`src/rtl/rhs2116_link_deframer.sv`:
```
// rhs2116_link_deframer
// ---------------------------------------------------------------------------
// Receive-side deframer for the RHS2116 coax link. It takes the recovered
// serial bitstream (one bit per bit_valid strobe), hunts for the sync byte,
// acquires and holds lock, and extracts the frame counter and the 32-bit
// sensor word. Each delivered word is flagged with CRC and counter-gap status.
//
// Frame (56 bits, MSB first): SYNC_WORD[7:0] counter[7:0] payload[31:0] crc[7:0]
//
// Ports:
//   clk_sys        system clock, rising edge
//   rst_n          asynchronous active-low reset
//   enable         deframer enable; low forces HUNT and drops lock
//   bit_in         recovered serial bit
//   bit_valid      bit_in is valid this cycle
//   data_out       extracted sensor word (holds between pulses)
//   frame_cnt_out  frame counter received with data_out
//   data_valid     one-cycle pulse; data_out/frame_cnt_out/crc_err/frame_gap valid
//   crc_err        CRC-8 mismatch on the delivered frame
//   frame_gap      counter is not previous+1 (mod 256)
//   locked         link lock indicator
//   sync_loss      one-cycle pulse when lock is dropped
//
// Optional feature: define RHS_DEFRAMER_CRC_EN to build the CRC-8
// (poly 0x07, init 0x00) generator and compare. Without it the crc byte is
// consumed only to keep framing and crc_err stays 0.
// ---------------------------------------------------------------------------
module rhs2116_link_deframer #(
    parameter logic [7:0] SYNC_WORD    = 8'hA5,
    parameter int          LOCK_COUNT   = 2,
    parameter int          UNLOCK_COUNT = 3
) (
    input  logic        clk_sys,
    input  logic        rst_n,
    input  logic        enable,
    input  logic        bit_in,
    input  logic        bit_valid,
    output logic [31:0] data_out,
    output logic [7:0]  frame_cnt_out,
    output logic        data_valid,
    output logic        crc_err,
    output logic        frame_gap,
    output logic        locked,
    output logic        sync_loss
);

    localparam logic [3:0] LOCK_TH   = 4'(LOCK_COUNT);
    localparam logic [3:0] UNLOCK_TH = 4'(UNLOCK_COUNT);

    typedef enum logic [1:0] {HUNT, BODY, SYNC_CHK} state_t;

    state_t      state;
    logic [7:0]  sync_sr;      // last 8 consumed bits, shifted on every consumed bit
    logic [5:0]  bit_cnt;      // bit position inside BODY (0..47) or SYNC_CHK (0..7)
    logic [39:0] body_sr;      // counter + payload of the current frame
    logic [3:0]  good_cnt;
    logic [3:0]  bad_cnt;
    logic        have_prev;    // a frame has been delivered since lock was acquired
    logic [7:0]  prev_cnt;
    logic        pend_valid;   // frame completed while locked; deliver next edge

    logic [7:0]  sync_next;
    logic        sync_hit;
    logic [3:0]  good_inc;
    logic [3:0]  bad_inc;
    logic [7:0]  cnt_expect;
    logic        gap_det;
    logic        crc_bad;

    assign sync_next  = {sync_sr[6:0], bit_in};
    assign sync_hit   = (sync_next == SYNC_WORD);
    assign good_inc   = (good_cnt == 4'hF) ? good_cnt : good_cnt + 4'd1;
    assign bad_inc    = (bad_cnt == 4'hF) ? bad_cnt : bad_cnt + 4'd1;
    assign cnt_expect = prev_cnt + 8'd1;
    assign gap_det    = have_prev && (body_sr[39:32] != cnt_expect);

`ifdef RHS_DEFRAMER_CRC_EN
    logic [7:0] crc_reg;       // running CRC over counter + payload
    logic [7:0] rx_crc;        // received crc byte
    logic [7:0] crc_step;

    // One serial CRC-8 step, MSB first, poly x^8+x^2+x+1.
    assign crc_step = {crc_reg[6:0], 1'b0} ^ ((crc_reg[7] ^ bit_in) ? 8'h07 : 8'h00);
    assign crc_bad  = (crc_reg != rx_crc);

    // crc_reg is cleared by every consumed bit outside BODY, so it starts at 0
    // for each frame. Delivery reads it on the edge right after the last body
    // bit, before any sync bit can clear it.
    always_ff @(posedge clk_sys or negedge rst_n) begin
        if (!rst_n) begin
            crc_reg <= 8'h00;
            rx_crc  <= 8'h00;
        end else if (!enable) begin
            crc_reg <= 8'h00;
        end else if (bit_valid) begin
            if (state == BODY) begin
                if (bit_cnt < 6'd40)
                    crc_reg <= crc_step;
                else
                    rx_crc <= {rx_crc[6:0], bit_in};
            end else begin
                crc_reg <= 8'h00;
            end
        end
    end
`else
    assign crc_bad = 1'b0;
`endif

    always_ff @(posedge clk_sys or negedge rst_n) begin
        if (!rst_n) begin
            state         <= HUNT;
            sync_sr       <= 8'h00;
            bit_cnt       <= 6'd0;
            body_sr       <= 40'd0;
            good_cnt      <= 4'd0;
            bad_cnt       <= 4'd0;
            have_prev     <= 1'b0;
            prev_cnt      <= 8'h00;
            pend_valid    <= 1'b0;
            data_out      <= 32'd0;
            frame_cnt_out <= 8'h00;
            data_valid    <= 1'b0;
            crc_err       <= 1'b0;
            frame_gap     <= 1'b0;
            locked        <= 1'b0;
            sync_loss     <= 1'b0;
        end else if (!enable) begin
            // Drop everything; a frame in flight (or awaiting delivery) is lost.
            state      <= HUNT;
            sync_sr    <= 8'h00;
            bit_cnt    <= 6'd0;
            good_cnt   <= 4'd0;
            bad_cnt    <= 4'd0;
            have_prev  <= 1'b0;
            pend_valid <= 1'b0;
            data_valid <= 1'b0;
            crc_err    <= 1'b0;
            frame_gap  <= 1'b0;
            locked     <= 1'b0;
            sync_loss  <= locked;
        end else begin
            sync_loss  <= 1'b0;
            pend_valid <= 1'b0;
            data_valid <= pend_valid;
            crc_err    <= pend_valid & crc_bad;
            frame_gap  <= pend_valid & gap_det;
            if (pend_valid) begin
                data_out      <= body_sr[31:0];
                frame_cnt_out <= body_sr[39:32];
                prev_cnt      <= body_sr[39:32];
                have_prev     <= 1'b1;
            end

            if (bit_valid) begin
                sync_sr <= sync_next;
                case (state)
                    HUNT: begin
                        if (sync_hit) begin
                            good_cnt <= 4'd1;
                            if (LOCK_TH <= 4'd1)
                                locked <= 1'b1;
                            state   <= BODY;
                            bit_cnt <= 6'd0;
                        end
                    end
                    BODY: begin
                        // The crc byte (bits 40..47) is counted but not kept here.
                        if (bit_cnt < 6'd40)
                            body_sr <= {body_sr[38:0], bit_in};
                        if (bit_cnt == 6'd47) begin
                            state      <= SYNC_CHK;
                            bit_cnt    <= 6'd0;
                            pend_valid <= locked;
                        end else begin
                            bit_cnt <= bit_cnt + 6'd1;
                        end
                    end
                    SYNC_CHK: begin
                        if (bit_cnt != 6'd7) begin
                            bit_cnt <= bit_cnt + 6'd1;
                        end else begin
                            bit_cnt <= 6'd0;
                            if (sync_hit) begin
                                good_cnt <= good_inc;
                                bad_cnt  <= 4'd0;
                                if (good_inc >= LOCK_TH)
                                    locked <= 1'b1;
                                state <= BODY;
                            end else if (!locked) begin
                                good_cnt <= 4'd0;
                                state    <= HUNT;
                            end else begin
                                good_cnt <= 4'd0;
                                if (bad_inc >= UNLOCK_TH) begin
                                    bad_cnt   <= 4'd0;
                                    locked    <= 1'b0;
                                    sync_loss <= 1'b1;
                                    have_prev <= 1'b0;
                                    state     <= HUNT;
                                end else begin
                                    // Flywheel: trust the frame timing and keep delivering.
                                    bad_cnt <= bad_inc;
                                    state   <= BODY;
                                end
                            end
                        end
                    end
                    default: state <= HUNT;
                endcase
            end
        end
    end

endmodule
```
`config.mk`:
```
export PLATFORM = ihp-sg13g2
export DESIGN_NAME = rhs2116_link_deframer
export DESIGN_NICKNAME = d
export VERILOG_FILES = /design/src/rtl/rhs2116_link_deframer.sv
export SDC_FILE = /design/constraint.sdc
export NUM_CORES = 1
export LEC_CHECK = 0
export ABC_AREA = 1
export BUFFER_PORTS_ARGS = -buffer_cell sg13g2_buf_2
export CORE_MARGIN = 25
export CORE_UTILIZATION = 55
export DETAILED_ROUTE_END_ITERATION = 8
export PLACE_DENSITY_LB_ADDON = 0.1
export SLEW_MARGIN = 20
export SYNTH_ARGS = -nofsm -noshare
export SYNTH_HDL_FRONTEND = slang
export SYNTH_SLANG_ARGS = --single-unit
```
`constraint.sdc`:
```
create_clock -name clk_sys -period 3.4 [get_ports clk_sys]
set_clock_uncertainty 0.2 [all_clocks]
set_input_delay 0.51 -clock clk_sys [delete_from_list [all_inputs] [get_ports clk_sys]]
set_output_delay 0.51 -clock clk_sys [all_outputs]
set_load 0.01 [all_outputs]
```
---- Word-level counts from Yosys, hierarchy flattened ----
Index checks and enable logic that the tools add are counted.
word-level totals
  output and inout port bits .............. 45
  register bits after elaboration ......... 109
  word-level logic and storage cells ...... 110
  input port bits ......................... 5
operators by class
  order comparisons ....................... 3
  bitwise operators ....................... 1
  eq/ne operators ......................... 18
  $add $sub $neg .......................... 4
  mux-type cells .......................... 61
  reduce and logical (&&, ||, !) cells .... 9
operators by type and width
  kind                   count
  $mux W4                14
  $mux W1                32
  $mux W6                5
  $reduce_and A4 Y1      5
  $pmux W6 S3            1
  $mux W7                2
  $mux W2                5
  $ne A3 B3 Y1 const B   3
  $add A4 B1 Y4 const B  2
  $add A8 B1 Y8 const B  1
  $eq A4 B4 Y1 const B   2
  $eq A8 B8 Y1 const B   1
  $ge A4 B2 Y1 const B   2
  $ne A8 B8 Y1           1
  $pmux W4 S2            1
  $add A6 B1 Y6 const B  1
  $eq A6 B6 Y1 const B   1
  $lt A6 B6 Y1 const B   1
  $ne A3 B1 Y1 const B   2
  $ne A6 B3 Y1 const B   1
  $pmux W2 S3            1
  $ne A2 B1 Y1 const B   2
  $ne A4 B1 Y1 const B   1
  $ne A3 B2 Y1 const B   1
  other kinds (8)        8

---- Logic depth before layout (Yosys ltp) ----
Gate-level depths: netlist of the first run.
  depth after elaboration ................. 10
  mapped depth ............................ 10
  mapped depth without buffers ............ 10

---- Worst setup path after synthesis of the first run ----
OpenSTA, ideal clock, no wires.
  kind .................................... input-to-reg
  start point ............................. in enable
  end point ............................... reg body_sr[0]
  data arrival time ....................... 1.124 ns
  setup time .............................. 0.123 ns
  required time ........................... 3.077 ns
  stages on the path ...................... 8
  path slack .............................. 1.953 ns
  path buffers ............................ 3
  cell sequence ........................... buf_8 nand2_2 nor2_2 nand3_1 buf_2 buf_4 nor2_1 a21oi_1
on the way
  word-level cells in the longest chain between the ends .. 1
RTL lines
  element                             RTL line  RTL
  from (decl)                         35        input logic enable,
  $reduce_and A4 Y1 (no source line)  --
  to (signal assigned)                170       body_sr <= {body_sr[38:0], bit_in};
  to (decl)                           55        logic [39:0] body_sr;
No other way between the ends.
A chain may end at the register's enable or synchronous reset.

---- Worst setup path in the final report of the first run ----
  start point ............................. reg state[0]
  end point ............................... reg body_sr[23]
on the way
  word-level cells in the longest chain between the ends .. 2
RTL lines
  element                             RTL line  RTL
  from (decl)                         52        state_t state;
  from (signal assigned)              112       state <= HUNT;
  from (signal assigned)              130       state <= HUNT;
  from (signal assigned)              163       state <= BODY;
  $eq A2 B1 Y1                        157       case (state)
  $reduce_and A4 Y1 (no source line)  --
No other way between the ends.

==> results.yml, run 1 <==
run_status:
  status: "finished with violations"
  violations: "fanout limit"
synth:
  synth_area_sq_um: 8680
  synth.distinct_cells: 29
  syn_avg_cell_area_sq_um: 16.7
  syn_nets: 526
  ys_seq_elements: 107
  yosys_warnings: 1
  ys.flop_type: "dfrbpq_1"
  netlist_instances: 521
  ys_seq_area_share_pct: 60.4
cts:
  h-tree-depth: 4
  clkTransAtPathRegs_ps: 40
  cts.sinks: 107
  holdBufCountCts: 0
  numCtsBuffers: 17
  post-cts-setup-buffers: 0
  ctsLongestPathBuffers: 2
  root_buffer: "buf_4"
  insertion_delay_ps: 330
  cts_tree: "built"
  post_cts_resized: 0
die:
  core_area_sq_um: 15100
  tap_cells: 0
  initial_core_util_pct: 57.5
  num_rows: 32
  die_w_um: 176
  ios: 50
  die_area_sq_um: 30900
  die_y_um: 176
grt:
  grt-busiest-layer: "Metal2"
  use_metal3_pct: 9.84
  grtUsagemetal2_pct: 15.8
  metal4_usage_pct: 0
  grt_pass1_vias: 3750
  grt_pass1_wl_mm: 22.7
  grt_use_total_pct: 6.24
  grt.overflow.total: 0
  grt_max_degree: 17
  antenna_found_initial: 0
min_path:
  hold_class: "flop to flop"
drt:
  drc: 0
  num_vias: 3581
  via_per_inst: 5.83
  ant_nets: 0
  avgRoutedWirePerCell_um: 22.7
  first_pass_iters: 4
  routed_wl_mm: 14.0
  drt-initial-drc-count: 201
timing:
  hold_viol: 0
  min_period_over_period_pct: 49.9
  tightest_slew_ps: 290
  fin_crit_ps: 1700
  max_freq_mhz: 590
  hold_ws_ps: 87.2
  setup-violations-final: 0
  grt_setup_unrepaired: "no"
  drv_fanout: 1
  maxSlewViolCount: 0
  slew-limit-headroom_pct: 88.5
  finalSetupTns_ps: 0
layout:
  antenna_cells: 0
  final_cell_mix: "nand2_1, dfrbpq_1, o21ai_1, inv_1, buf_2"
  final_common_cell: "nand2_1"
  syn_to_final_growth_pct: 10.8
  n_fill_cell: 778
  nNetsFinal: 616
  drive_gt1_share_pct: 14.2
critical_path:
  critPathSlowestCell: "dfrbpq_1"
  path_buf_inv: 3
  critical_path.top_delay_family: "simple AND/OR/NAND/NOR gates"
  critical_path_required_ps: 3400
  worst-path-max-fanout: 8
  end_kind: "flop"
  crit_chain: "nand2_2, nor2_2, nand3_1, buf_1, buf_1, buf_1, o21ai_1"
  start_kind: "flop"
  crit_path_frequent_cell: "buf_1"
  crit_type: "flop to flop"
  critical_path.max_stage_delay_ps: 260
  crit_arrival_ps: 1690
place:
  hpwl_mm: 10.7
  gp_congestion: 0.502
  placement.io_buffers: 48
run:
  maxCapViolCount: 0
power:
  powerDensity_nw_per_um2: 278
  vdd_ir_drop_max_uv: 3340
  power_leakage_nw: 387
Yosys cell counts (6+ instances only):
cell type,n,area (sq um)
a21oi_1,15,136
buf_1,8,58.1
buf_4,8,116
dfrbpq_1,107,5240
inv_1,64,348
nand2_1,124,900
nand2_2,9,98.0
nand2b_1,6,54.4
nand3_1,11,99.8
nor2_1,22,160
o21ai_1,104,943
xnor2_1,8,116
layer usage:
metal   vias up  wire [um]
Metal1     1927          -
Metal2     1616       7740
Metal3       38       6060
Metal4        0        157
Metal5        -          0
registers in the layout, summed over array words and instances (netlist names), 2 cells and up:
| name | count |
|---|---|
| body_sr | 40 |
| bad_cnt | 2 |
| sync_sr | 7 |
| data_out | 32 |
| state | 2 |
| bit_cnt | 6 |
| good_cnt | 4 |
| prev_cnt | 8 |
layout make-up:
class | instances | area [sq um] | share of cell area, %
Clock buffer | 17 | 392 | 4.07
Multi-Input combinational cell | 325 | 2820 | 29.3
Sequential cell | 107 | 5240 | 54.5
Inverter | 68 | 388 | 4.03
Timing Repair Buffer | 91 | 748 | 7.77
Clock inverter | 5 | 27.2 | 0.283
Tie cell | 1 | 7.26 | 0.0754
path summary, 6_finish.rpt:
path,start,to,slack (ps),cells after the start
max reg2reg,state[0],body_sr[23],1700,7
max,state[0],body_sr[23],1700,7
min reg2reg,data_out[20],data_out[20],90,2
min,data_out[20],data_out[20],90,2
max in group asynchronous,rst_n,body_sr[17],1870,5
min in group asynchronous,rst_n,have_prev,360,2
per-stage QoR:
step	setup WS, ps	cells	area (sq um)	utilization (%)	power, W
5_1_grt	1530	614	9630	63.8	0.00276
3_3_place_gp	1430	592	9210	61.0	0.00204
6_report	1700	614	9630	63.8	0.00268
2_1_floorplan	1950	521	8680	-	0.00199
3_5_place_dp	1370	592	9210	61.0	0.00204
4_1_cts	1670	614	9630	63.8	0.00269
kinds of logic (layout without fill, tap and decap cells):
family / Yosys count / after routing / share of synthesized area [%]
AO/OA/AOI/OAI: 122 / 122 / 12.9
AND/OR/NAND/NOR: 191 / 191 / 17.6
flip-flops: 107 / 107 / 60.4
other: 1 / 1 / 0.0836
multiplexers: 1 / 1 / 0.209
buffers and inverters: 88 / 181 / 7.06
XOR/XNOR: 11 / 11 / 1.84
power breakdown:
group	switching, W	internal [W]
Clock	0.000295	0.000360
Combinational	0.000137	0.0000621
Sequential	0.0000318	0.00179
Total	0.000464	0.00222
worst reg2reg max path, delay by kind of cell (launching register included):
kind	cells	stage delay, ps
buf+inv	3	470
flops	1	260
simple gates	3	520
compound gates	1	110
Power figures use the tool's default switching activity.
==> run 2: changes to the inputs <==
==> constraint.sdc (replaced) <==
create_clock -name clk_sys -period 1.75 [get_ports clk_sys]
set_clock_uncertainty 0.2 [all_clocks]
set_input_delay 0.2625 -clock clk_sys [delete_from_list [all_inputs] [get_ports clk_sys]]
set_output_delay 0.2625 -clock clk_sys [all_outputs]
set_load 0.01 [all_outputs]
==> run 2 against run 1 <==
Effect of this change:
- register-to-register slack worse by 1400 ps
- sequential share of layout area is 1.4 points lower
- global-route usage is 0.18 points higher
- sequential power is 94% higher
- critical endpoint is now bit_cnt[1]
- utilization is 1.7 points higher
- worst setup slack worse by 1500 ps
- largest cell class unchanged
- the run still ends with fanout limit unresolved
- first-iteration DRC count is 12% lower
==> results.yml, run 2 (synthesis gave the netlist of run 1 again) <==
run_status:
  status: "finished with violations"
  violations: "fanout limit"
drt:
  avgRoutedWirePerCell_um: 22.4
  first_pass_iters: 4
  routed_wl_mm: 14.1
  ant_nets: 0
  drt-initial-drc-count: 177
  via_per_inst: 5.83
  drc: 0
  num_vias: 3670
grt:
  grt_max_degree: 17
  grt_pass1_wl_mm: 23.3
  grt_use_total_pct: 6.42
  antenna_found_initial: 0
  grt.overflow.total: 0
  grt_pass1_vias: 3729
critical_path:
  worst-path-max-fanout: 7
  crit_type: "input pin to flop"
  crit_arrival_ps: 1590
  end_kind: "flop"
  start_kind: "input pin"
  critical_path_required_ps: 1770
power:
  p_switching_w: 0.000896
  sw_frac_of_total_pct: 17.2
  p_int_w: 0.00432
  combPwrFrac_pct: 7.7
  powerDensity_nw_per_um2: 528
  power_leakage_nw: 374
  p_clk_share_pct: 24.3
  vdd_ir_drop_max_uv: 5740
  seqPwrFrac_pct: 68.0
timing:
  max_freq_mhz: 635
  drv_fanout: 1
  finalSetupTns_ps: 0
  hold_viol: 0
  slew-limit-headroom_pct: 88.5
  min_period_over_period_pct: 90.0
  tightest_slew_ps: 290
  grt_setup_unrepaired: "no"
  hold_ws_ps: 85.8
  setup-violations-final: 0
  fin_crit_ps: 1570
  maxSlewViolCount: 0
die:
  num_rows: 32
  ios: 50
  die_y_um: 176
  die_area_sq_um: 30900
  core_area_sq_um: 15100
  initial_core_util_pct: 57.5
  die_w_um: 176
  tap_cells: 0
run:
  maxCapViolCount: 0
layout:
  syn_to_final_growth_pct: 13.8
  nNetsFinal: 631
  n_fill_cell: 774
  post-route-util_pct: 65.4
  largest_reg_flops: 40
  largestRegisters: "body_sr (40), data_out (32), prev_cnt (8)"
  top_register: "body_sr"
  antenna_cells: 0
  drive_gt1_share_pct: 16.7
  final_common_cell: "nand2_1"
  final_cell_mix: "nand2_1, dfrbpq_1, o21ai_1, inv_1, buf_2"
cts:
  ctsLongestPathBuffers: 2
  root_buffer: "buf_4"
  numCtsBuffers: 17
  cts.sinks: 107
  cts_tree: "built"
  insertion_delay_ps: 340
  h-tree-depth: 4
  clkTransAtPathRegs_ps: 40
  post-cts-setup-buffers: 0
place:
  gp_congestion: 0.504
  placement.io_buffers: 48
  hpwl_mm: 10.9
min_path:
  hold_class: "flop to flop"
run 2: power groups by stage:
stage	sequential, W	combinational (W)	clock (W)
floorplan	0.00357	0.000288	0
global placement	0.00358	0.000382	0
detailed placement	0.00358	0.000397	0
CTS	0.00355	0.000406	0.00130
global route	0.00355	0.000464	0.00139
finish	0.00355	0.000404	0.00126
run 2: cell type report:
cell class | count | area (sq um) | area share, %
Timing Repair Buffer | 106 | 1000 | 10.1
Multi-Input combinational cell | 325 | 2820 | 28.6
Tie cell | 1 | 7.26 | 0.0735
Clock inverter | 5 | 27.2 | 0.275
Clock buffer | 17 | 392 | 3.97
Sequential cell | 107 | 5240 | 53.1
Inverter | 68 | 388 | 3.93
run 2: final timing paths:
kind | from | to | slack [ps] | depth (start not counted)
setup reg to reg | state[0] | body_sr[15] | 300 | 7
hold / removal | data_out[16] | data_out[16] | 90 | 2
setup / recovery | enable | bit_cnt[1] | 180 | 9
max in group asynchronous | rst_n | data_out[15] | 490 | 4
min in group asynchronous | rst_n | prev_cnt[7] | 340 | 2
hold reg to reg | data_out[16] | data_out[16] | 90 | 2
run 2: what timing repair did:
item                                   4_1_cts  5_1_grt
gates resized for setup                      0        0
hold buffers                                 6        0
endpoints found under the hold margin        7        0
run 2: stage by stage:
| stage | power, W | worst slack (ps) | instances | cell area, sq um |
|---|---|---|---|---|
| floorplan | 0.00386 | 550 | 521 | 8680 |
| global placement | 0.00397 | 268 | 601 | 9360 |
| detailed placement | 0.00398 | 201 | 601 | 9360 |
| CTS | 0.00525 | 192 | 629 | 9880 |
| global route | 0.00541 | 73.0 | 629 | 9880 |
| finish | 0.00522 | 175 | 629 | 9880 |
run 2: metal layers:
metal	vias to the layer above	wire [um]	track usage, %
Metal5	-	0	0
Metal2	1663	7830	16.7
Metal1	1965	-	-
Metal4	0	197	0
Metal3	42	6060	9.76
run 2: worst max-delay path: stages:
cell and delay [ps]:
dlygate4sd3_1 350, buf_2 110, buf_1 180, inv_8 50
nor3_1 190, a21oi_2 130, o21ai_1 150, nor2_1 90
a21oi_1 80
==> run 3: changes to the inputs <==
--- a/config.mk
+++ b/config.mk
@@ -11,6 +11,7 @@
 export CORE_UTILIZATION = 55
 export DETAILED_ROUTE_END_ITERATION = 8
 export PLACE_DENSITY_LB_ADDON = 0.1
+export REMOVE_ABC_BUFFERS = 1
 export SLEW_MARGIN = 20
 export SYNTH_ARGS = -nofsm -noshare
 export SYNTH_HDL_FRONTEND = slang
==> run 3 against run 2 <==
Effect of this change:
- the run still ends with fanout limit unresolved
- sequential power hardly changed
- clock power hardly changed
- utilization is 0.81 points lower
- worst setup slack worse by 21 ps
- count of clock-buffer cells in the layout stayed put
- worst hold slack better by 1.1 ps
- non-clock buffer count is 4 lower
- largest power group unchanged
- highest routed layer unchanged
==> results.yml, run 3 (synthesis gave the netlist of run 1 again) <==
critical_path:
  crit_path_frequent_cell: "buf_1"
  crit_path_start: "enable"
  critical_path.max_stage_delay_ps: 340
  end_kind: "flop"
  critical_path_required_ps: 1760
  crit_type: "input pin to flop"
  reg2reg_to: "body_sr[17]"
  start_kind: "input pin"
  critPathSlowestCell: "dlygate4sd3_1"
  crit_arrival_ps: 1600
  crit_chain: "dlygate4sd3_1, buf_2, buf_1, inv_8, buf_1, nor2_1, nand2b_1, nor2b_2, nand2_2, nand2_1, o21ai_1"
  rrSetupSlack_ps: 300
  worst-path-max-fanout: 7
  r2r-start: "state[0]"
  r2r_cells: 6
drt:
  routed_wl_mm: 13.6
  ant_nets: 0
  wl_metal4_um: 130
  drt-initial-drc-count: 122
  avgRoutedWirePerCell_um: 21.7
  num_vias: 3562
  wl_metal3_mm: 5.75
  drc: 0
  via_per_inst: 5.70
  wirelength_metal2_mm: 7.70
  first_pass_iters: 4
layout:
  final_common_cell: "nand2_1"
  syn_to_final_growth_pct: 12.4
  largest_reg_flops: 40
  nNetsFinal: 627
  largestRegisters: "body_sr (40), data_out (32), prev_cnt (8)"
  final_cell_mix: "nand2_1, dfrbpq_1, o21ai_1, inv_1, buf_2"
  antenna_cells: 0
  top_register: "body_sr"
  drive_gt1_share_pct: 14.6
timing:
  hold_viol: 0
  max_freq_mhz: 627
  maxSlewViolCount: 0
  tightest_slew_ps: 281
  drv_fanout: 1
  grt_setup_unrepaired: "no"
  setup-violations-final: 0
  fin_crit_ps: 1600
  min_period_over_period_pct: 91.2
  slew-limit-headroom_pct: 88.8
  finalSetupTns_ps: 0
cts:
  ctsLongestPathBuffers: 2
  h-tree-depth: 4
  post_cts_resized: 0
  root_buffer: "buf_4"
  cts_tree: "built"
  insertion_delay_ps: 330
  numCtsBuffers: 17
  clkTransAtPathRegs_ps: 40
  cts.sinks: 107
grt:
  grt_use_total_pct: 6.18
  grt_pass1_vias: 3720
  antenna_found_initial: 0
  grt.overflow.total: 0
  grt_pass1_wl_mm: 22.7
  grt_max_degree: 17
min_path:
  whs_path_depth: 2
  holdCritStartpoint: "data_out[20]"
  hold_class: "flop to flop"
  holdPathEnd: "data_out[20]"
run_status:
  violations: "fanout limit"
  status: "finished with violations"
place:
  placement.io_buffers: 48
  hpwl_mm: 10.5
  gp_congestion: 0.499
power:
  seqPwrFrac_pct: 68.2
  p_switching_w: 0.000890
  power_leakage_nw: 380
  powerDensity_nw_per_um2: 533
  power_w: 0.00520
  vdd_ir_drop_max_uv: 7530
  sw_frac_of_total_pct: 17.1
  p_clk_share_pct: 24.2
  p_int_w: 0.00431
  combPwrFrac_pct: 7.6
die:
  core_area_sq_um: 15100
  die_w_um: 176
  die_y_um: 176
  tap_cells: 0
  num_rows: 32
  initial_core_util_pct: 57.5
  ios: 50
  die_area_sq_um: 30900
run:
  maxCapViolCount: 0
-- run 3: cell count changes in the layout (fill, tap and decap cells not counted) --
cell,change
buf_8,-1
buf_1,+11
buf_2,-5
dlygate4sd3_1,-1
buf_4,-8
-- run 3: metal layers --
metal   global-route usage [%]  part of all wire, %  up-vias
Metal1                       -                    -     1958
Metal2                    16.0                   57     1575
Metal3                    9.45                   42       29
Metal4                       0                 0.96        0
Metal5                       0                    0        -
-- run 3: through the flow --
stage	cell area, sq um	utilization [%]	cells	worst slack, ps	hold slack, ps
after floorplan	8460	-	501	-862	54.1
after global placement	9260	61.3	598	194	77.1
after detailed placement	9260	61.3	598	174	80.1
after CTS	9760	64.6	625	147	91.7
after global routing	9760	64.6	625	61.0	100
final	9760	64.6	625	154	86.9
-- run 3: cell type report --
cell class	count	area [sq um]
Clock buffer	17	392
Multi-Input combinational cell	325	2820
Sequential cell	107	5240
Tie cell	1	7.26
Fill cell	770	5340
Timing Repair Buffer	102	880
Inverter	68	388
Clock inverter	5	27.2
-- run 3: repair_timing --
action                    CTS  global route
setup buffers               0             0
hold endpoints to repair    9             0
hold buffers                5             0
-- run 3: critical path: cells and delay by family --
| family | cells | cell delay, ps |
|---|---|---|
| buffers and inverters | 5 | 830 |
| and+or+nand+nor | 5 | 470 |
| AOI/OAI and AO/OA | 1 | 40 |
-- run 3: power by group through the flow --
stage | clock network, W | registers, W | logic, W
6_report | 0.00126 | 0.00355 | 0.000395
2_1_floorplan | 0 | 0.00357 | 0.000259
3_3_place_gp | 0 | 0.00358 | 0.000379
3_5_place_dp | 0 | 0.00359 | 0.000389
4_1_cts | 0.00129 | 0.00355 | 0.000398
5_1_grt | 0.00138 | 0.00356 | 0.000457
-- run 3: worst max-delay path by stage --
stage	to	slack, ps	cells past startpoint
2_1_floorplan	body_sr[10]	-860	4
3_3_place_gp	good_cnt[2]	190	10
3_5_place_dp	good_cnt[2]	170	10
4_1_cts	data_out[4]	150	7
5_1_grt	good_cnt[2]	60	11
6_report	state[0]	150	11
